===== config.mk =====
export PLATFORM = asap7
export DESIGN_NAME = gdp_host_flat
export DESIGN_NICKNAME = d
export VERILOG_FILES = /design/src/rtl/gdp_host_if.sv /design/src/rtl/gdp_host.sv /design/src/flat_wrapper.sv
export SDC_FILE = /design/constraint.sdc
export NUM_CORES = 1
export LEC_CHECK = 0
export BUFFER_PORTS_ARGS = -buffer_cell BUFx2_ASAP7_75t_R
export CAP_MARGIN = 10
export CORE_ASPECT_RATIO = 1.4
export CORE_MARGIN = 1.5
export CORE_UTILIZATION = 35
export CORNER = TC
export CTS_CLUSTER_SIZE = 40
export DETAILED_ROUTE_END_ITERATION = 16
export SLEW_MARGIN = 20
export SYNTH_ARGS = -nofsm -noshare
export SYNTH_HDL_FRONTEND = slang
export SYNTH_SLANG_ARGS = --single-unit

===== constraint.sdc =====
# times in ps, capacitances in fF
create_clock -name clk -period 690 [get_ports clk]
set_input_delay 69 -clock clk [delete_from_list [all_inputs] [get_ports clk]]
set_output_delay 69 -clock clk [all_outputs]
set_load 2 [all_outputs]

===== src/rtl/gdp_host_if.sv =====
// Signal bundle between gdp_host, its system-side requester and the GDP datapath.
// master: the environment (requester plus datapath); slave: the gdp_host block itself.
interface gdp_host_if;
    logic       req;
    logic [7:0] n_in;
    logic       ready;
    logic       busy;
    logic [7:0] result;
    logic       result_valid;
    logic       mismatch;
    logic       timeout_err;
    logic       gdp_start_n;
    logic       gdp_restart_n;
    logic [7:0] gdp_n;
    logic [7:0] gdp_sum;
    logic       gdp_done;

    modport master (
        output req, n_in, gdp_sum, gdp_done,
        input  ready, busy, result, result_valid, mismatch, timeout_err,
        input  gdp_start_n, gdp_restart_n, gdp_n
    );

    modport slave (
        input  req, n_in, gdp_sum, gdp_done,
        output ready, busy, result, result_valid, mismatch, timeout_err,
        output gdp_start_n, gdp_restart_n, gdp_n
    );
endinterface


===== src/rtl/gdp_host.sv =====
// Initiator for the GDP start/n -> Sum/done handshake: issues one request, captures
// and checks the returned Sum against n*(n+1)/2 mod 256, and recovers from a hung GDP.
//
// state     | meaning
// S_INIT    | GDP restart pulse after reset release
// S_IDLE    | ready, waiting for req
// S_START   | gdp_start_n low for START_CYC cycles
// S_WAIT    | waiting for gdp_done, timeout timer running
// S_CAPTURE | sample gdp_sum, compare with expected
// S_RESTART | result_valid pulse, GDP restart pulse
// S_ERR     | timeout flagged, GDP restart pulse
module gdp_host #(
    parameter int START_CYC = 2,
    parameter int TIMEOUT   = 64
) (
    input  logic      clk,
    input  logic      restart,
    gdp_host_if.slave bus
);
    localparam int TMAX = (TIMEOUT > START_CYC) ? TIMEOUT : START_CYC;
    localparam int TW   = (TMAX > 1) ? $clog2(TMAX) : 1;

    typedef enum logic [2:0] {
        S_INIT    = 3'd0,
        S_IDLE    = 3'd1,
        S_START   = 3'd2,
        S_WAIT    = 3'd3,
        S_CAPTURE = 3'd4,
        S_RESTART = 3'd5,
        S_ERR     = 3'd6
    } state_t;

    state_t        state;
    state_t        state_nxt;
    logic [TW-1:0] tmr;
    logic [7:0]    expected;
    logic          accept;

    logic          start_n_q;
    logic          restart_n_q;
    logic [7:0]    gdp_n_q;
    logic          ready_q;
    logic          busy_q;
    logic [7:0]    result_q;
    logic          result_valid_q;
    logic          mismatch_q;
    logic          timeout_q;

    assign accept = (state == S_IDLE) && bus.req;

    always_comb begin
        state_nxt = state;
        case (state)
            S_INIT:    state_nxt = S_IDLE;
            S_IDLE:    if (bus.req) state_nxt = S_START;
            S_START:   if (tmr == '0) state_nxt = S_WAIT;
            S_WAIT: begin
                // done takes priority over an expiring timer
                if (bus.gdp_done)    state_nxt = S_CAPTURE;
                else if (tmr == '0)  state_nxt = S_ERR;
            end
            S_CAPTURE: state_nxt = S_RESTART;
            S_RESTART: state_nxt = S_IDLE;
            S_ERR:     state_nxt = S_IDLE;
            default:   state_nxt = S_INIT;
        endcase
    end

    // All outputs are registered from the next state so the GDP strobes are glitch-free.
    always_ff @(posedge clk or negedge restart) begin
        if (!restart) begin
            state          <= S_INIT;
            tmr            <= '0;
            expected       <= '0;
            start_n_q      <= 1'b1;
            restart_n_q    <= 1'b0;
            gdp_n_q        <= '0;
            ready_q        <= 1'b0;
            busy_q         <= 1'b0;
            result_q       <= '0;
            result_valid_q <= 1'b0;
            mismatch_q     <= 1'b0;
            timeout_q      <= 1'b0;
        end else begin
            state          <= state_nxt;
            start_n_q      <= (state_nxt != S_START);
            restart_n_q    <= !(state_nxt inside {S_INIT, S_RESTART, S_ERR});
            ready_q        <= (state_nxt == S_IDLE);
            busy_q         <= !(state_nxt inside {S_INIT, S_IDLE});
            result_valid_q <= (state == S_CAPTURE);

            if (state != S_START && state_nxt == S_START)
                tmr <= TW'(START_CYC - 1);
            else if (state == S_START && state_nxt == S_WAIT)
                tmr <= TW'(TIMEOUT - 1);
            else if (tmr != '0)
                tmr <= tmr - TW'(1);

            if (accept) begin
                gdp_n_q   <= bus.n_in;
                expected  <= 8'(({8'd0, bus.n_in} * ({8'd0, bus.n_in} + 16'd1)) >> 1);
                timeout_q <= 1'b0;
            end else if (!(state_nxt inside {S_START, S_WAIT, S_CAPTURE})) begin
                gdp_n_q <= '0;
            end

            if (state == S_CAPTURE) begin
                result_q   <= bus.gdp_sum;
                mismatch_q <= (bus.gdp_sum != expected);
            end

            if (state == S_WAIT && state_nxt == S_ERR)
                timeout_q <= 1'b1;
        end
    end

    assign bus.gdp_start_n   = start_n_q;
    assign bus.gdp_restart_n = restart_n_q;
    assign bus.gdp_n         = gdp_n_q;
    assign bus.ready         = ready_q;
    assign bus.busy          = busy_q;
    assign bus.result        = result_q;
    assign bus.result_valid  = result_valid_q;
    assign bus.mismatch      = mismatch_q;
    assign bus.timeout_err   = timeout_q;
endmodule

===== src/flat_wrapper.sv =====
// flat-port wrapper written by rule: the top's interface ports become plain ports
module gdp_host_flat 
#(
    parameter int START_CYC = 2,
    parameter int TIMEOUT   = 64
)
  (clk, restart, bus_req, bus_n_in, bus_gdp_sum, bus_gdp_done, bus_ready, bus_busy, bus_result, bus_result_valid, bus_mismatch, bus_timeout_err, bus_gdp_start_n, bus_gdp_restart_n, bus_gdp_n);
  gdp_host_if bus_i ();
  input  logic clk;
  input  logic restart;
  input wire logic [$bits(bus_i.req)-1:0] bus_req;
  input wire logic [$bits(bus_i.n_in)-1:0] bus_n_in;
  input wire logic [$bits(bus_i.gdp_sum)-1:0] bus_gdp_sum;
  input wire logic [$bits(bus_i.gdp_done)-1:0] bus_gdp_done;
  output wire logic [$bits(bus_i.ready)-1:0] bus_ready;
  output wire logic [$bits(bus_i.busy)-1:0] bus_busy;
  output wire logic [$bits(bus_i.result)-1:0] bus_result;
  output wire logic [$bits(bus_i.result_valid)-1:0] bus_result_valid;
  output wire logic [$bits(bus_i.mismatch)-1:0] bus_mismatch;
  output wire logic [$bits(bus_i.timeout_err)-1:0] bus_timeout_err;
  output wire logic [$bits(bus_i.gdp_start_n)-1:0] bus_gdp_start_n;
  output wire logic [$bits(bus_i.gdp_restart_n)-1:0] bus_gdp_restart_n;
  output wire logic [$bits(bus_i.gdp_n)-1:0] bus_gdp_n;
  assign bus_i.req = bus_req;
  assign bus_i.n_in = bus_n_in;
  assign bus_i.gdp_sum = bus_gdp_sum;
  assign bus_i.gdp_done = bus_gdp_done;
  assign bus_ready = bus_i.ready;
  assign bus_busy = bus_i.busy;
  assign bus_result = bus_i.result;
  assign bus_result_valid = bus_i.result_valid;
  assign bus_mismatch = bus_i.mismatch;
  assign bus_timeout_err = bus_i.timeout_err;
  assign bus_gdp_start_n = bus_i.gdp_start_n;
  assign bus_gdp_restart_n = bus_i.gdp_restart_n;
  assign bus_gdp_n = bus_i.gdp_n;
  gdp_host #(.START_CYC(START_CYC), .TIMEOUT(TIMEOUT)) u_core (.clk(clk), .restart(restart), .bus(bus_i));
endmodule

Word level (Yosys, flattened, before mapping):

Cells that the tools add are included.

* flip-flop bits (word level): 40
* input bits: 20
* output and inout port bits: 23
* logic and storage cells: 59

* $add $sub $neg: 2
* multiply operators: 1
* eq/ne operators: 16
* muxes and demuxes: 12
* reductions and logical operators: 16

Operators with widths (number)
* equality test 3 bit (second input constant): 6
* two-way mux 6 bit: 3
* multiplier 8 x 16 -> 9 bit: 1
* two-way mux 8 bit: 2
* case mux 3 bit (5 select lines): 1
* equality test 3 x 2 -> 1 bit (second input constant): 4
* two-way mux 3 bit: 4
* adder 8 x 1 -> 9 bit (second input constant): 1
* nonzero test 3 bit: 3
* != test 8 bit: 1
* equality test 3 x 1 -> 1 bit (second input constant): 2
* zero test 3 bit: 2
* zero test 6 bit: 1
* != test 3 x 2 -> 1 bit (second input constant): 2
* nonzero test 6 bit: 1
* subtractor 6 x 1 -> 6 bit (second input constant): 1
* logical AND 1 bit: 4
* nonzero test 2 bit: 2
* OR reduction 3 bit: 1
* zero test 1 bit: 2
* two-way mux 1 bit: 2
* != test 2 x 1 -> 1 bit (second input constant): 1

Longest topological paths before layout:

Gate-level depths: netlist of the first run.

* depth in word-level cells: 8
* gate-level depth with buffers: 20
* gate-level depth less buffers: 17

Least setup slack after synthesis of the first run:

Ideal clock, no wire load.

* path kind: input port to flip-flop
* start: input port bus_n_in[1]
* end: register u_core.expected[7]
* library setup time: 18.8 ps
* arrival: 660.9 ps
* required time: 671.2 ps
* path slack: 10.3 ps
* stages: 20
* buffers on the path: 3
* cells stage by stage: BUFx6f -> BUFx2 -> BUFx2 -> NAND2x1 -> XNOR2x2 -> AND2x2 -> FAx1 -> INVx1 -> AND3x1 -> OR2x2 -> XOR2x2 -> FAx1 -> FAx1 -> INVx1 -> MAJx2 -> MAJx2 -> XNOR2x1 -> XNOR2x1 -> XNOR2x1 -> AO21x2

* word-level cells in the longest chain between the ends: 2

Ends and longest elaborated chain
* from (decl): line flat_wrapper.sv:12 `input wire logic [$bits(bus_i.n_in)-1:0] bus_n_in;`
* adder 8 x 1 -> 9 bit: line gdp_host.sv:101 `expected <= 8'(({8'd0, bus.n_in} * ({8'd0, bus.n_in} + 16'd1)) >> 1);`
* multiplier 8 x 16 -> 9 bit (*): line gdp_host.sv:101
* to (signal assigned): line gdp_host.sv:101
* to (decl): line gdp_host.sv:36 `logic [7:0] expected;`

Mark *: on every way between the ends. The rest lies on a longest branch, timed or not.
A chain may end at the register's enable or synchronous reset.

Worst setup path after layout of the first run:

Same ends and word-level chain as after synthesis.

==> impl_results.rst, run 1 <==
.. list-table::
   :header-rows: 1

   * - Metric
     - Value
   * - Clock tree from TritonCTS
     - done
   * - Final Slew Violations
     - 0
   * - Layout Cell Area excl Fill
     - 51.4 um2
   * - Status
     - complete, no violations
   * - Number of setup buffers added after CTS
     - 0
   * - Via count normalized by instance count
     - roughly 6.0
   * - Transition at the pin with the smallest max-transition slack
     - 189 ps
   * - Unrepaired setup endpoints after global routing
     - no
   * - Commonest cells in the netlist
     - 47 x INVx1_ASAP7_75t_R, 40 x DFFASRHQNx1_ASAP7_75t_R, 34 x AO21x1_ASAP7_75t_R, 23 x NOR2x1_ASAP7_75t_R, 20 x AND2x2_ASAP7_75t_R
   * - Die Y-Extent
     - 16.3 um
   * - Hold Startpoint
     - bus_gdp_sum[4]
   * - Source-to-sink clock delay at the later pin of the worst-skew pair
     - 56 ps
   * - Area enclosed by the die boundary
     - 204 um2
   * - End of the worst register-to-register path
     - u_core.bus.gdp_n[5]
   * - Initial core utilization
     - 0.361
   * - Number of I/O port buffers
     - 42
   * - Peak Freq
     - roughly 1.7 GHz
   * - Syn. warnings
     - 1
   * - Worst slew margin
     - 0.409
   * - Total power after layout
     - 0.000369 W
   * - Worst EP arrival
     - 632 ps
   * - Maximum number of pins on one net before global-route repair
     - 41
   * - Core area
     - 122 um2
   * - Worst R2R Path Depth
     - 3
   * - # H-tree levels
     - 2
   * - Setup clock skew after layout
     - 3.45 ps
   * - Worst Hold Class
     - input port to register
   * - Period utilisation layout
     - 0.861
   * - Proportion of register bits with asynchronous set or reset after synthesis
     - 1.00
   * - Startpoint of the lowest-slack register-to-register path
     - u_core.state[0]
   * - End of the worst hold path
     - u_core.bus.result[4]
   * - Final core utilization
     - 0.420
   * - Type of the worst setup path
     - input port to register
   * - Power density over the cells
     - 7170 nW/um2
   * - Avg Cell Area, Syn
     - 0.134 um2
   * - Area fraction of the dominant cell type after synthesis
     - 0.343
   * - Routability cong.
     - a little over 0.5
   * - Synth Instances
     - 331
   * - Share of the yosys chip area belonging to registers
     - 0.343
   * - Dpl hpwl
     - 648 um
   * - Leakage power
     - 32.7 nW
   * - Most area-hungry cell type in the Yosys netlist
     - DFFASRHQNx1_ASAP7_75t_R
   * - Crit start category
     - input port
   * - Most common cell in the netlist
     - INVx1_ASAP7_75t_R
   * - Kind of end point of the critical path
     - register
   * - Row count
     - 48
   * - Iteration-0 DRC Markers
     - 100
   * - Cell types occupying the most area after synthesis
     - DFFASRHQNx1_ASAP7_75t_R 34%, AO21x1_ASAP7_75t_R 6.7%, FAx1_ASAP7_75t_R 6.0%
   * - Clock root buffer master
     - BUFx4_ASAP7_75t_R
   * - Number of storage elements in the synthesis netlist
     - 40
   * - Growth of design area from synthesis to finish
     - 16.4%
   * - Combined area of all synthesized cells
     - 44.2 um2
   * - Hold path cells
     - 2
   * - First-pass iteration count of the detailed router
     - 3
   * - Top-level I/O count
     - 43
   * - Via count of the first global-routing pass
     - 2798
   * - TritonCTS buffer count
     - 5
   * - Final hold violation count
     - 0
   * - Time the final worst path needs with I/O delays and setup
     - 594 ps
   * - Number of hold buffers added after cts
     - 0
   * - Fraction of final layout cells with drive strength greater than 1
     - 0.332
   * - Most instantiated flip-flop cell in the synthesis netlist
     - DFFASRHQNx1_ASAP7_75t_R
   * - Clock Pin Slew Worst Setup and Hold Paths
     - ~23 ps
   * - Grt ovf
     - 0
   * - Fin Setup TNS
     - 0 ps
   * - Maximum vdd drop
     - between 0.0015 and 0.002 V
   * - Number of resized instances in the post-cts repair step
     - 0
   * - DRC Markers
     - 0
   * - Number of nets at the end of the flow
     - 440
   * - Deepest clock path buffer count
     - 2
   * - Instance area at placement
     - 50.8 um2
   * - Number of clock sinks seen by CTS
     - 40
   * - Die X
     - between 10 and 15 um
   * - Setup slack of the worst register-to-register path
     - between 300 and 400 ps
   * - Final Setup Violations
     - 0
   * - First-pass GRT wire length
     - 1.36 mm
   * - Aggregate routed wire length
     - around 820 um
   * - Vias after detailed routing
     - 2995
   * - Count of maximum capacitance violations
     - 0
   * - Crit Path Max Fanout
     - 15
   * - Post-route antenna net violation count
     - 0
   * - Crit path required time
     - 728 ps
   * - Drt wl/cell
     - between 1.5 and 2 um
   * - Global-route total usage across every layer
     - 0.0502
   * - Distinct cell type count after synthesis
     - 31
   * - Inserted Diodes
     - 0
## cell families after synthesis
| logic type | after synthesis | share of synthesized area |
|---|---|---|
| buf+inv | 68 | 0.0864 |
| flops | 40 | 0.343 |
| xor+xnor | 38 | 0.140 |
| fa+ha+maj | 16 | 0.0690 |
| other cells | 1 | 0.000990 |
| compound gates | 74 | 0.170 |
| simple gates | 94 | 0.191 |
## cell usage in the layout (no fill, tap or decap), types with 2 or more instances in the layout
master	netlist	routed
INVx1_ASAP7_75t_R	47	47
BUFx2_ASAP7_75t_R	17	42
DFFASRHQNx1_ASAP7_75t_R	40	40
TIEHIx1_ASAP7_75t_R	1	40
AO21x1_ASAP7_75t_R	34	34
NOR2x1_ASAP7_75t_R	23	23
AND2x2_ASAP7_75t_R	20	20
AND3x1_ASAP7_75t_R	18	18
XNOR2x2_ASAP7_75t_R	16	16
XOR2x2_ASAP7_75t_R	16	16
NAND2x1_ASAP7_75t_R	14	14
OA21x2_ASAP7_75t_R	13	13
FAx1_ASAP7_75t_R	13	13
AO32x1_ASAP7_75t_R	11	11
BUFx3_ASAP7_75t_R	1	9
AND4x1_ASAP7_75t_R	6	6
OR3x1_ASAP7_75t_R	6	6
XNOR2x1_ASAP7_75t_R	6	6
OA211x2_ASAP7_75t_R	5	5
AOI21x1_ASAP7_75t_R	5	5
BUFx4_ASAP7_75t_R	0	5
MAJx2_ASAP7_75t_R	3	3
OR2x2_ASAP7_75t_R	2	2
AND5x1_ASAP7_75t_R	2	2
OR4x1_ASAP7_75t_R	2	2
OAI21x1_ASAP7_75t_R	2	2
INVx3_ASAP7_75t_R	0	2
## cell type report
| class | count | area (um2) |
|---|---|---|
| flip-flops and latches | 40 | 15.2 |
| repair buffers | 51 | 3.85 |
| clock inverters | 2 | 0.146 |
| tie cells | 40 | 1.75 |
| fillers | 652 | 71.0 |
| multi-input cells | 222 | 25.2 |
| inverters | 47 | 2.06 |
| clock buffers | 5 | 0.510 |
| well taps | 96 | 2.80 |
## state kept, by name (all words and copies together) (netlist names)
signal	count
u_core.bus.mismatch	1
u_core.bus.ready	1
u_core.bus.gdp_n	8
u_core.tmr	6
u_core.expected	8
u_core.bus.result	8
u_core.bus.gdp_start_n	1
u_core.bus.busy	1
u_core.bus.result_valid	1
u_core.state	3
u_core.bus.gdp_restart_n	1
u_core.bus.timeout_err	1
## report_power, final
part | switching, W | internal, W | total, W
combinational | 0.0000942 | 0.000106 | 0.000200
sequential | 0.0000259 | 0.000107 | 0.000133
clock | 0.0000217 | 0.0000143 | 0.0000360
## worst max-delay path by stage
| stage | from | endpoint | depth (start not counted) |
|---|---|---|---|
| detailed placement | bus_n_in[1] | u_core.expected[7] | 16 |
| floorplan | bus_n_in[1] | u_core.expected[7] | 20 |
| finish | bus_n_in[1] | u_core.expected[7] | 16 |
| CTS | bus_n_in[1] | u_core.expected[7] | 16 |
| global placement | bus_n_in[1] | u_core.expected[7] | 16 |
| global route | bus_n_in[1] | u_core.expected[7] | 16 |
## critical path: stages
cell and delay [ps]:
BUFx2_ASAP7_75t_R 21, BUFx3_ASAP7_75t_R 34, AND5x1_ASAP7_75t_R 46, XNOR2x2_ASAP7_75t_R 37
AND2x2_ASAP7_75t_R 22, FAx1_ASAP7_75t_R 65, XOR2x2_ASAP7_75t_R 44, FAx1_ASAP7_75t_R 73
FAx1_ASAP7_75t_R 38, INVx1_ASAP7_75t_R 26, MAJx2_ASAP7_75t_R 35, MAJx2_ASAP7_75t_R 30
XNOR2x1_ASAP7_75t_R 16, XNOR2x1_ASAP7_75t_R 26, XNOR2x1_ASAP7_75t_R 24, AO21x2_ASAP7_75t_R 21
## metal layers
metal  global-route usage  wire length (um)  up-vias  share of wire
M1                      -                 -     1158              -
M2                  0.109               305     1683           0.37
M3                  0.105               422      138           0.52
M4                 0.0148                67       16          0.082
M5                 0.0143                24        0          0.029
M6                      0                 0        0              0
M7                      0                 0        -              0
## metrics by stage
stage          setup WS, ps  hold WS (ps)  cells
3_3_place_gp           42.7          57.0    496
2_1_floorplan          10.3          42.3    370
4_1_cts                95.9          32.7    503
6_report               95.9          34.5    503
5_1_grt                68.9          31.0    503
3_5_place_dp           35.8          57.4    496
(Power assumes the default switching activity.)
==> inputs of run 2 (changes only) <==
==> constraint.sdc (replaced) <==
# times in ps, capacitances in fF
create_clock -name clk -period 635 [get_ports clk]
set_input_delay 63.5 -clock clk [delete_from_list [all_inputs] [get_ports clk]]
set_output_delay 63.5 -clock clk [all_outputs]
set_load 2 [all_outputs]
==> run 2 against run 1 <==
Effect of this change:
- wire length increased by 0.12%
- clock power increased by 27%
- non-clock buffer count increased by 4
- combinational power increased by 9%
- global-route usage decreased by 0.10 points
- setup slack got worse by 34 ps
- sequential power increased by 8%
- core utilization increased by 0.46 points
- count of clock-buffer cells in the layout increased by 1
- flip-flop and latch count unchanged
- worst hold slack got worse by 6.9 ps
==> impl_results.rst, run 2 (synthesized netlist as in run 1, its figures left out) <==
.. list-table::
   :header-rows: 1

   * - Metric
     - Value
   * - Status
     - complete, no violations
   * - Global-route total usage across every layer
     - 0.0492 (-0.00102)
   * - Relative contribution of the clock network to total power
     - 0.112 (+0.014)
   * - Worst Hold Class
     - input port to register
   * - Inserted Diodes
     - 0 (unchanged)
   * - Fin Setup TNS
     - 0 ps (unchanged)
   * - Time the final worst path needs with I/O delays and setup
     - about 570 ps
   * - Clock root buffer master
     - BUFx4_ASAP7_75t_R
   * - Dpl hpwl
     - 654 um (+0.91%)
   * - Worst path buffer plus inverter count
     - 3 (unchanged)
   * - Maximum vdd drop
     - 0.00216 V (+22%)
   * - Crit start category
     - input port
   * - Number of clock sinks seen by CTS
     - 40 (unchanged)
   * - Start point of the critical path
     - bus_n_in[1]
   * - TritonCTS buffer count
     - 5 (unchanged)
   * - Worst Hold Slack
     - 27.6 ps (-6.94 ps)
   * - Layout Cell Area excl Fill
     - 52.0 um2 (+1.1%)
   * - CP max stage cell
     - FAx1_ASAP7_75t_R
   * - Number of resized instances in the post-cts repair step
     - 0 (unchanged)
   * - Worst slew margin
     - 0.446 (+0.0375)
   * - Worst slack after detailed placement
     - -1.86 ps (-37.7 ps)
   * - Peak Freq
     - 1.74 GHz
   * - DRC Markers
     - 0 (unchanged)
   * - Worst R2R Path Depth
     - 3 (unchanged)
   * - Transition at the pin with the smallest max-transition slack
     - 177 ps (-12.0 ps)
   * - Crit path max-delay family
     - adder cells
   * - Grt ovf
     - 0 (unchanged)
   * - Aggregate routed wire length
     - 820 um (+0.12%)
   * - Setup clock skew after layout
     - 3.05 ps (-0.396 ps)
   * - Via count normalized by instance count
     - 5.90 (-0.92%)
   * - Initial core utilization
     - 0.361 (unchanged)
   * - Largest stage delay on the critical path
     - 74 ps (about the same)
   * - Die Y-Extent
     - 16.3 um (unchanged)
   * - Number of hold buffers added after cts
     - 0 (unchanged)
   * - Crit Path Max Fanout
     - 10 (-5)
   * - Setup slack of the worst register-to-register path
     - 331 ps (-52 ps)
   * - Maximum number of pins on one net before global-route repair
     - 41 (unchanged)
   * - # H-tree levels
     - 2 (unchanged)
   * - Drt wl/cell
     - 1.62 um (-0.67%)
   * - Instance area at placement
     - 51.2 um2 (+0.83%)
   * - Unrepaired setup endpoints after global routing
     - no
   * - Number of cells in the finished layout apart from fillers
     - 507 (+0.80%)
   * - Final Setup Violations
     - 0 (unchanged)
   * - Part of the total power dissipated in sequential elements
     - 0.353 (-0.006)
   * - Vias after detailed routing
     - 2991 (-0.13%)
   * - End of the worst register-to-register path
     - u_core.bus.gdp_n[5]
   * - Row count
     - 48 (unchanged)
   * - Fraction of final layout cells with drive strength greater than 1
     - 0.343 (+0.0114)
   * - Switching pwr
     - 0.000154 W (+8.8%)
   * - Kind of end point of the critical path
     - register
   * - Source-to-sink clock delay at the later pin of the worst-skew pair
     - 57 ps (about the same)
   * - Worst Slack Setup Final
     - 61.6 ps (-34.3 ps)
   * - Core area
     - 122 um2 (unchanged)
   * - Type of the worst setup path
     - input port to register
   * - Post-route antenna net violation count
     - 0 (unchanged)
   * - First-pass iteration count of the detailed router
     - 4 (+1)
   * - Int Pwr
     - 0.000254 W (+12%)
   * - Deepest clock path buffer count
     - 2 (unchanged)
   * - Startpoint of the lowest-slack register-to-register path
     - u_core.state[0]
   * - Combinational group share of total power
     - 0.535 (-0.008)
   * - Via count of the first global-routing pass
     - 2714 (-3.0%)
   * - Die X
     - 12.5 um (unchanged)
   * - Growth of design area from synthesis to finish
     - 17.7%
   * - Switching share of power
     - 0.378 (-0.00608)
   * - Worst path cell trace
     - BUFx2, BUFx3, AND2x2, AO22x1, AO32x1, FAx1, XOR2x2, FAx1, FAx1, INVx1, MAJx2, MAJx2, XNOR2x1, XNOR2x1, XNOR2x1, AO21x2
   * - Logic depth of the worst setup path including buffers
     - 16 (unchanged)
   * - First-pass GRT wire length
     - 1.31 mm (-3.3%)
   * - Top-level I/O count
     - 43 (unchanged)
   * - Hold Startpoint
     - bus_gdp_sum[5]
   * - Leakage power
     - 33.6 nW (+2.8%)
   * - Crit path required time
     - 674 ps (-54 ps)
   * - Iteration-0 DRC Markers
     - 85 (-15%)
   * - Number of nets at the end of the flow
     - 444 (+0.91%)
   * - Power density over the cells
     - 7840 nW/um2 (+9.3%)
   * - Most common cell after layout, fill and taps aside
     - INVx1_ASAP7_75t_R
   * - Final Slew Violations
     - 0 (unchanged)
   * - Count of maximum capacitance violations
     - 0 (unchanged)
   * - Most used cells in the layout excluding fill and tap cells
     - 47 x INVx1_ASAP7_75t_R, 42 x BUFx2_ASAP7_75t_R, 40 x DFFASRHQNx1_ASAP7_75t_R, 40 x TIEHIx1_ASAP7_75t_R, 34 x AO21x1_ASAP7_75t_R
   * - Final hold violation count
     - 0 (unchanged)
   * - Clock Pin Slew Worst Setup and Hold Paths
     - 23 ps (about the same)
   * - Period utilisation layout
     - 0.903
   * - Worst setup path endpoint
     - u_core.expected[7]
   * - Area enclosed by the die boundary
     - 204 um2 (unchanged)
   * - Number of I/O port buffers
     - 42 (unchanged)
   * - Number of setup buffers added after CTS
     - 0 (unchanged)
   * - Routability cong.
     - 0.516 (-0.64%)
   * - Clock tree from TritonCTS
     - done
   * - Placed cell count
     - 500 (+0.81%)
   * - Worst EP arrival
     - 612 ps (-19 ps)
run 2: changes by cell type in the layout (fill, tap and decap cells not counted), sizes merged:
cell	change
BUF	+5
INV	-1
run 2: cell type report:
class	instances	area (um2)
timing repair buffer	55	4.20
sequential	40	15.2
clock inverter	1	0.0875
tie	40	1.75
tap	96	2.80
multi-input combinational	222	25.2
clock buffer	6	0.714
fill	669	70.5
inverter	47	2.06
run 2: worst min path at each step:
stage | end | slack [ps] | cells after the start
floorplan | u_core.bus.gdp_start_n | 37 | 0
global placement | u_core.bus.timeout_err | 56 | 1
detailed placement | u_core.bus.timeout_err | 58 | 1
CTS | u_core.bus.result[5] | 26 | 2
global route | u_core.bus.result[3] | 26 | 2
finish | u_core.bus.result[5] | 28 | 2
run 2: per-layer routing:
metal	vias to the layer above	wire length [um]	track usage
M3	130	424	0.103
M7	-	0	0
M1	1167	-	-
M4	17	69	0.0136
M2	1677	301	0.107
M6	0	0	0
M5	0	25	0.0145
run 2: power by group through the flow:
stage	Clock [W]	Sequential, W	Combinational [W]
floorplan	0	0.000137	0.000194
global placement	0	0.000146	0.000218
detailed placement	0	0.000146	0.000220
CTS	0.0000467	0.000144	0.000221
global route	0.0000484	0.000146	0.000230
finish	0.0000458	0.000144	0.000218
run 2: metrics by stage:
step                       util  power [W]
after floorplan               -   0.000331
after global routing      0.425   0.000425
after global placement    0.418   0.000364
after CTS                 0.425   0.000411
final                     0.425   0.000408
after detailed placement  0.418   0.000366
==> inputs of run 3 (changes only) <==
--- a/config.mk
+++ b/config.mk
@@ -7,12 +7,15 @@
 export LEC_CHECK = 0
 export BUFFER_PORTS_ARGS = -buffer_cell BUFx2_ASAP7_75t_R
 export CAP_MARGIN = 10
+export CELL_PAD_IN_SITES_DETAIL_PLACEMENT = 1
+export CELL_PAD_IN_SITES_GLOBAL_PLACEMENT = 2
 export CORE_ASPECT_RATIO = 1.4
 export CORE_MARGIN = 1.5
 export CORE_UTILIZATION = 35
 export CORNER = TC
 export CTS_CLUSTER_SIZE = 40
 export DETAILED_ROUTE_END_ITERATION = 16
+export PLACE_DENSITY_LB_ADDON = 0.1
 export SLEW_MARGIN = 20
 export SYNTH_ARGS = -nofsm -noshare
 export SYNTH_HDL_FRONTEND = slang
==> run 3 against run 2 <==
Effect of this change:
- critical path depth rose by 2
- count of clock-buffer cells in the layout grew 1
- power rose by 2.0%
- global-route usage increased by 0.78 points
- critical path type unchanged
- highest routed layer unchanged
==> impl_results.rst, run 3 (synthesized netlist as in run 1, its figures left out) <==
.. list-table::
   :header-rows: 1

   * - Metric
     - Value
   * - Growth of design area from synthesis to finish
     - 18.7%
   * - Deepest clock path buffer count
     - 2 (unchanged)
   * - # H-tree levels
     - 2 (unchanged)
   * - Final Slew Violations
     - 0 (unchanged)
   * - Count of maximum capacitance violations
     - 0 (unchanged)
   * - Row count
     - 48 (unchanged)
   * - Most common cell after layout, fill and taps aside
     - INVx1_ASAP7_75t_R
   * - Final hold violation count
     - 0 (unchanged)
   * - Aggregate routed wire length
     - 931 um (+14%)
   * - Core area
     - 122 um2 (unchanged)
   * - Most used cells in the layout excluding fill and tap cells
     - 47 x INVx1_ASAP7_75t_R, 43 x BUFx2_ASAP7_75t_R, 40 x DFFASRHQNx1_ASAP7_75t_R, 40 x TIEHIx1_ASAP7_75t_R, 34 x AO21x1_ASAP7_75t_R
   * - Type of the worst setup path
     - input port to register
   * - Part of the total power dissipated in sequential elements
     - 0.347 (-0.006)
   * - Post-route antenna net violation count
     - 0 (unchanged)
   * - Die Y-Extent
     - 16.3 um (unchanged)
   * - CP max stage cell
     - FAx1_ASAP7_75t_R
   * - Power density over the cells
     - 7930 nW/um2 (+1.1%)
   * - Number of nets at the end of the flow
     - 448 (+0.90%)
   * - Switching pwr
     - 0.000158 W (+2.1%)
   * - Kind of end point of the critical path
     - register
   * - Hold path cells
     - 2 (unchanged)
   * - Iteration-0 DRC Markers
     - 22 (-74%)
   * - Crit path required time
     - 674 ps (about the same)
   * - Startpoint of the lowest-slack register-to-register path
     - u_core.state[0]
   * - Combinational group share of total power
     - 0.539 (+0.004)
   * - Top-level I/O count
     - 43 (unchanged)
   * - Setup clock skew after layout
     - 3.04 ps (-0.0112 ps)
   * - Number of setup buffers added after CTS
     - 0 (unchanged)
   * - TritonCTS buffer count
     - 5 (unchanged)
   * - Switching share of power
     - 0.379 (about the same)
   * - Dpl hpwl
     - 749 um (+15%)
   * - Inserted Diodes
     - 0 (unchanged)
   * - Total power after layout
     - 0.000416 W (+2.0%)
   * - Final Setup Violations
     - 0 (unchanged)
   * - Crit start category
     - input port
   * - Number of I/O port buffers
     - 42 (unchanged)
   * - Source-to-sink clock delay at the later pin of the worst-skew pair
     - 56 ps (about the same)
   * - Time the final worst path needs with I/O delays and setup
     - 567 ps (-5.93 ps)
   * - Leakage power
     - 34.1 nW (+1.4%)
   * - Grt ovf
     - 0 (unchanged)
   * - Number of clock sinks seen by CTS
     - 40 (unchanged)
   * - Worst path buffer plus inverter count
     - 3 (unchanged)
   * - Worst path cell trace
     - BUFx2, NAND2x2, XNOR2x2, AND2x2, FAx1, INVx1, AND3x2, OR2x2, XOR2x2, FAx1, FAx1, INVx1, MAJx2, MAJx2, XNOR2x1, XNOR2x1, XNOR2x1, AO21x2
   * - Clock root buffer master
     - BUFx4_ASAP7_75t_R
   * - Largest stage delay on the critical path
     - 73 ps (about the same)
   * - Status
     - complete, no violations
   * - Worst EP arrival
     - 606 ps (-6 ps)
   * - Worst Hold Class
     - input port to register
   * - Clock Pin Slew Worst Setup and Hold Paths
     - 24 ps (about the same)
   * - Die X
     - 12.5 um (unchanged)
   * - Period utilisation layout
     - 0.894 (-0.00933)
   * - Number of resized instances in the post-cts repair step
     - 0 (unchanged)
   * - Worst R2R Path Depth
     - 3 (unchanged)
   * - Clock tree from TritonCTS
     - done
   * - First-pass iteration count of the detailed router
     - 2 (-2)
   * - Setup slack of the worst register-to-register path
     - 326 ps (-4 ps)
   * - Transition at the pin with the smallest max-transition slack
     - 186 ps (+8.51 ps)
   * - First-pass GRT wire length
     - 1.48 mm (+13%)
   * - Routability cong.
     - 0.501 (-3.0%)
   * - Worst slew margin
     - 0.420 (-0.0266)
   * - Via count of the first global-routing pass
     - 2976 (+9.7%)
   * - Peak Freq
     - 1.76 GHz (+1.0%)
   * - Number of hold buffers added after cts
     - 0 (unchanged)
   * - Relative contribution of the clock network to total power
     - 0.114 (+0.002)
   * - Area enclosed by the die boundary
     - 204 um2 (unchanged)
   * - Int Pwr
     - 0.000259 W (+2.0%)
   * - Drt wl/cell
     - 1.82 um (+12%)
   * - Unrepaired setup endpoints after global routing
     - no
   * - Maximum number of pins on one net before global-route repair
     - 41 (unchanged)
   * - Fraction of final layout cells with drive strength greater than 1
     - 0.351 (+0.00790)
   * - Crit path max-delay family
     - adder cells
   * - Vias after detailed routing
     - 3047 (+1.9%)
   * - Routed length on M2
     - 334 um (+11%)
   * - Crit Path Max Fanout
     - 7 (-3)
   * - Initial core utilization
     - 0.361 (unchanged)
   * - Hold Startpoint
     - bus_gdp_sum[3]
   * - End of the worst hold path
     - u_core.bus.result[3]
   * - DRC Markers
     - 0 (unchanged)
   * - Via count normalized by instance count
     - 5.95 (+0.88%)
   * - Maximum vdd drop
     - 0.00231 V (+6.8%)
   * - Global-route total usage across every layer
     - 0.0570 (+0.00782)
   * - Fin Setup TNS
     - 0 ps (unchanged)
   * - M4 wirelength from detailed routing
     - 50 um (-28%)
   * - Filler Cell Count
     - 806 (+20%)
   * - Detail Route M3 WL
     - 517 um (+22%)
   * - End of the worst register-to-register path
     - u_core.bus.gdp_n[4]
run 3: cell count changes in the layout (fill, tap and decap cells not counted), sizes merged:
cell  delta
BUF      +5
run 3: layout make-up:
| cell class | instances | area, um2 | share of cell area |
|---|---|---|---|
| clock buffers | 7 | 0.787 | 0.0150 |
| clock inverters | 1 | 0.0729 | 0.00139 |
| inverters | 47 | 2.06 | 0.0392 |
| multi-input cells | 222 | 25.2 | 0.481 |
| flip-flops and latches | 40 | 15.2 | 0.289 |
| well taps | 96 | 2.80 | 0.0533 |
| tie cells | 40 | 1.75 | 0.0333 |
| repair buffers | 59 | 4.61 | 0.0878 |
run 3: stage by stage:
step	instances	area (um2)	worst slack, ps	hold slack [ps]	utilization
6_report	512	52.5	67.5	27.2	0.428
2_1_floorplan	370	46.1	0.982	36.8	-
3_3_place_gp	504	51.6	7.31	56.7	0.421
3_5_place_dp	504	51.6	4.34	57.1	0.421
4_1_cts	512	52.5	67.3	25.9	0.428
5_1_grt	512	52.5	50.1	24.8	0.428
run 3: worst max-delay path by stage:
stage / from / to / slack, ps / cells past startpoint
after global placement: bus_n_in[1] / u_core.expected[7] / 7 / 17
after global routing: bus_n_in[0] / u_core.expected[7] / 50 / 18
after detailed placement: bus_n_in[0] / u_core.expected[7] / 4 / 18
final: bus_n_in[0] / u_core.expected[7] / 68 / 18
after floorplan: bus_n_in[1] / u_core.expected[7] / 1 / 20
after CTS: bus_n_in[0] / u_core.expected[7] / 67 / 18
run 3: power groups by stage:
stage	sequential, W	combinational, W	clock (W)
2_1_floorplan	0.000137	0.000194	0
3_3_place_gp	0.000147	0.000225	0
3_5_place_dp	0.000147	0.000227	0
4_1_cts	0.000145	0.000228	0.0000490
5_1_grt	0.000147	0.000238	0.0000505
6_report	0.000144	0.000224	0.0000476
run 3: per-layer routing:
metal / vias up / global-route usage / share of wire
M7: - / 0 / 0
M6: 0 / 0 / 0
M5: 0 / 0.0179 / 0.030
M4: 23 / 0.0126 / 0.054
M3: 101 / 0.129 / 0.56
M2: 1750 / 0.114 / 0.36
M1: 1173 / - / -
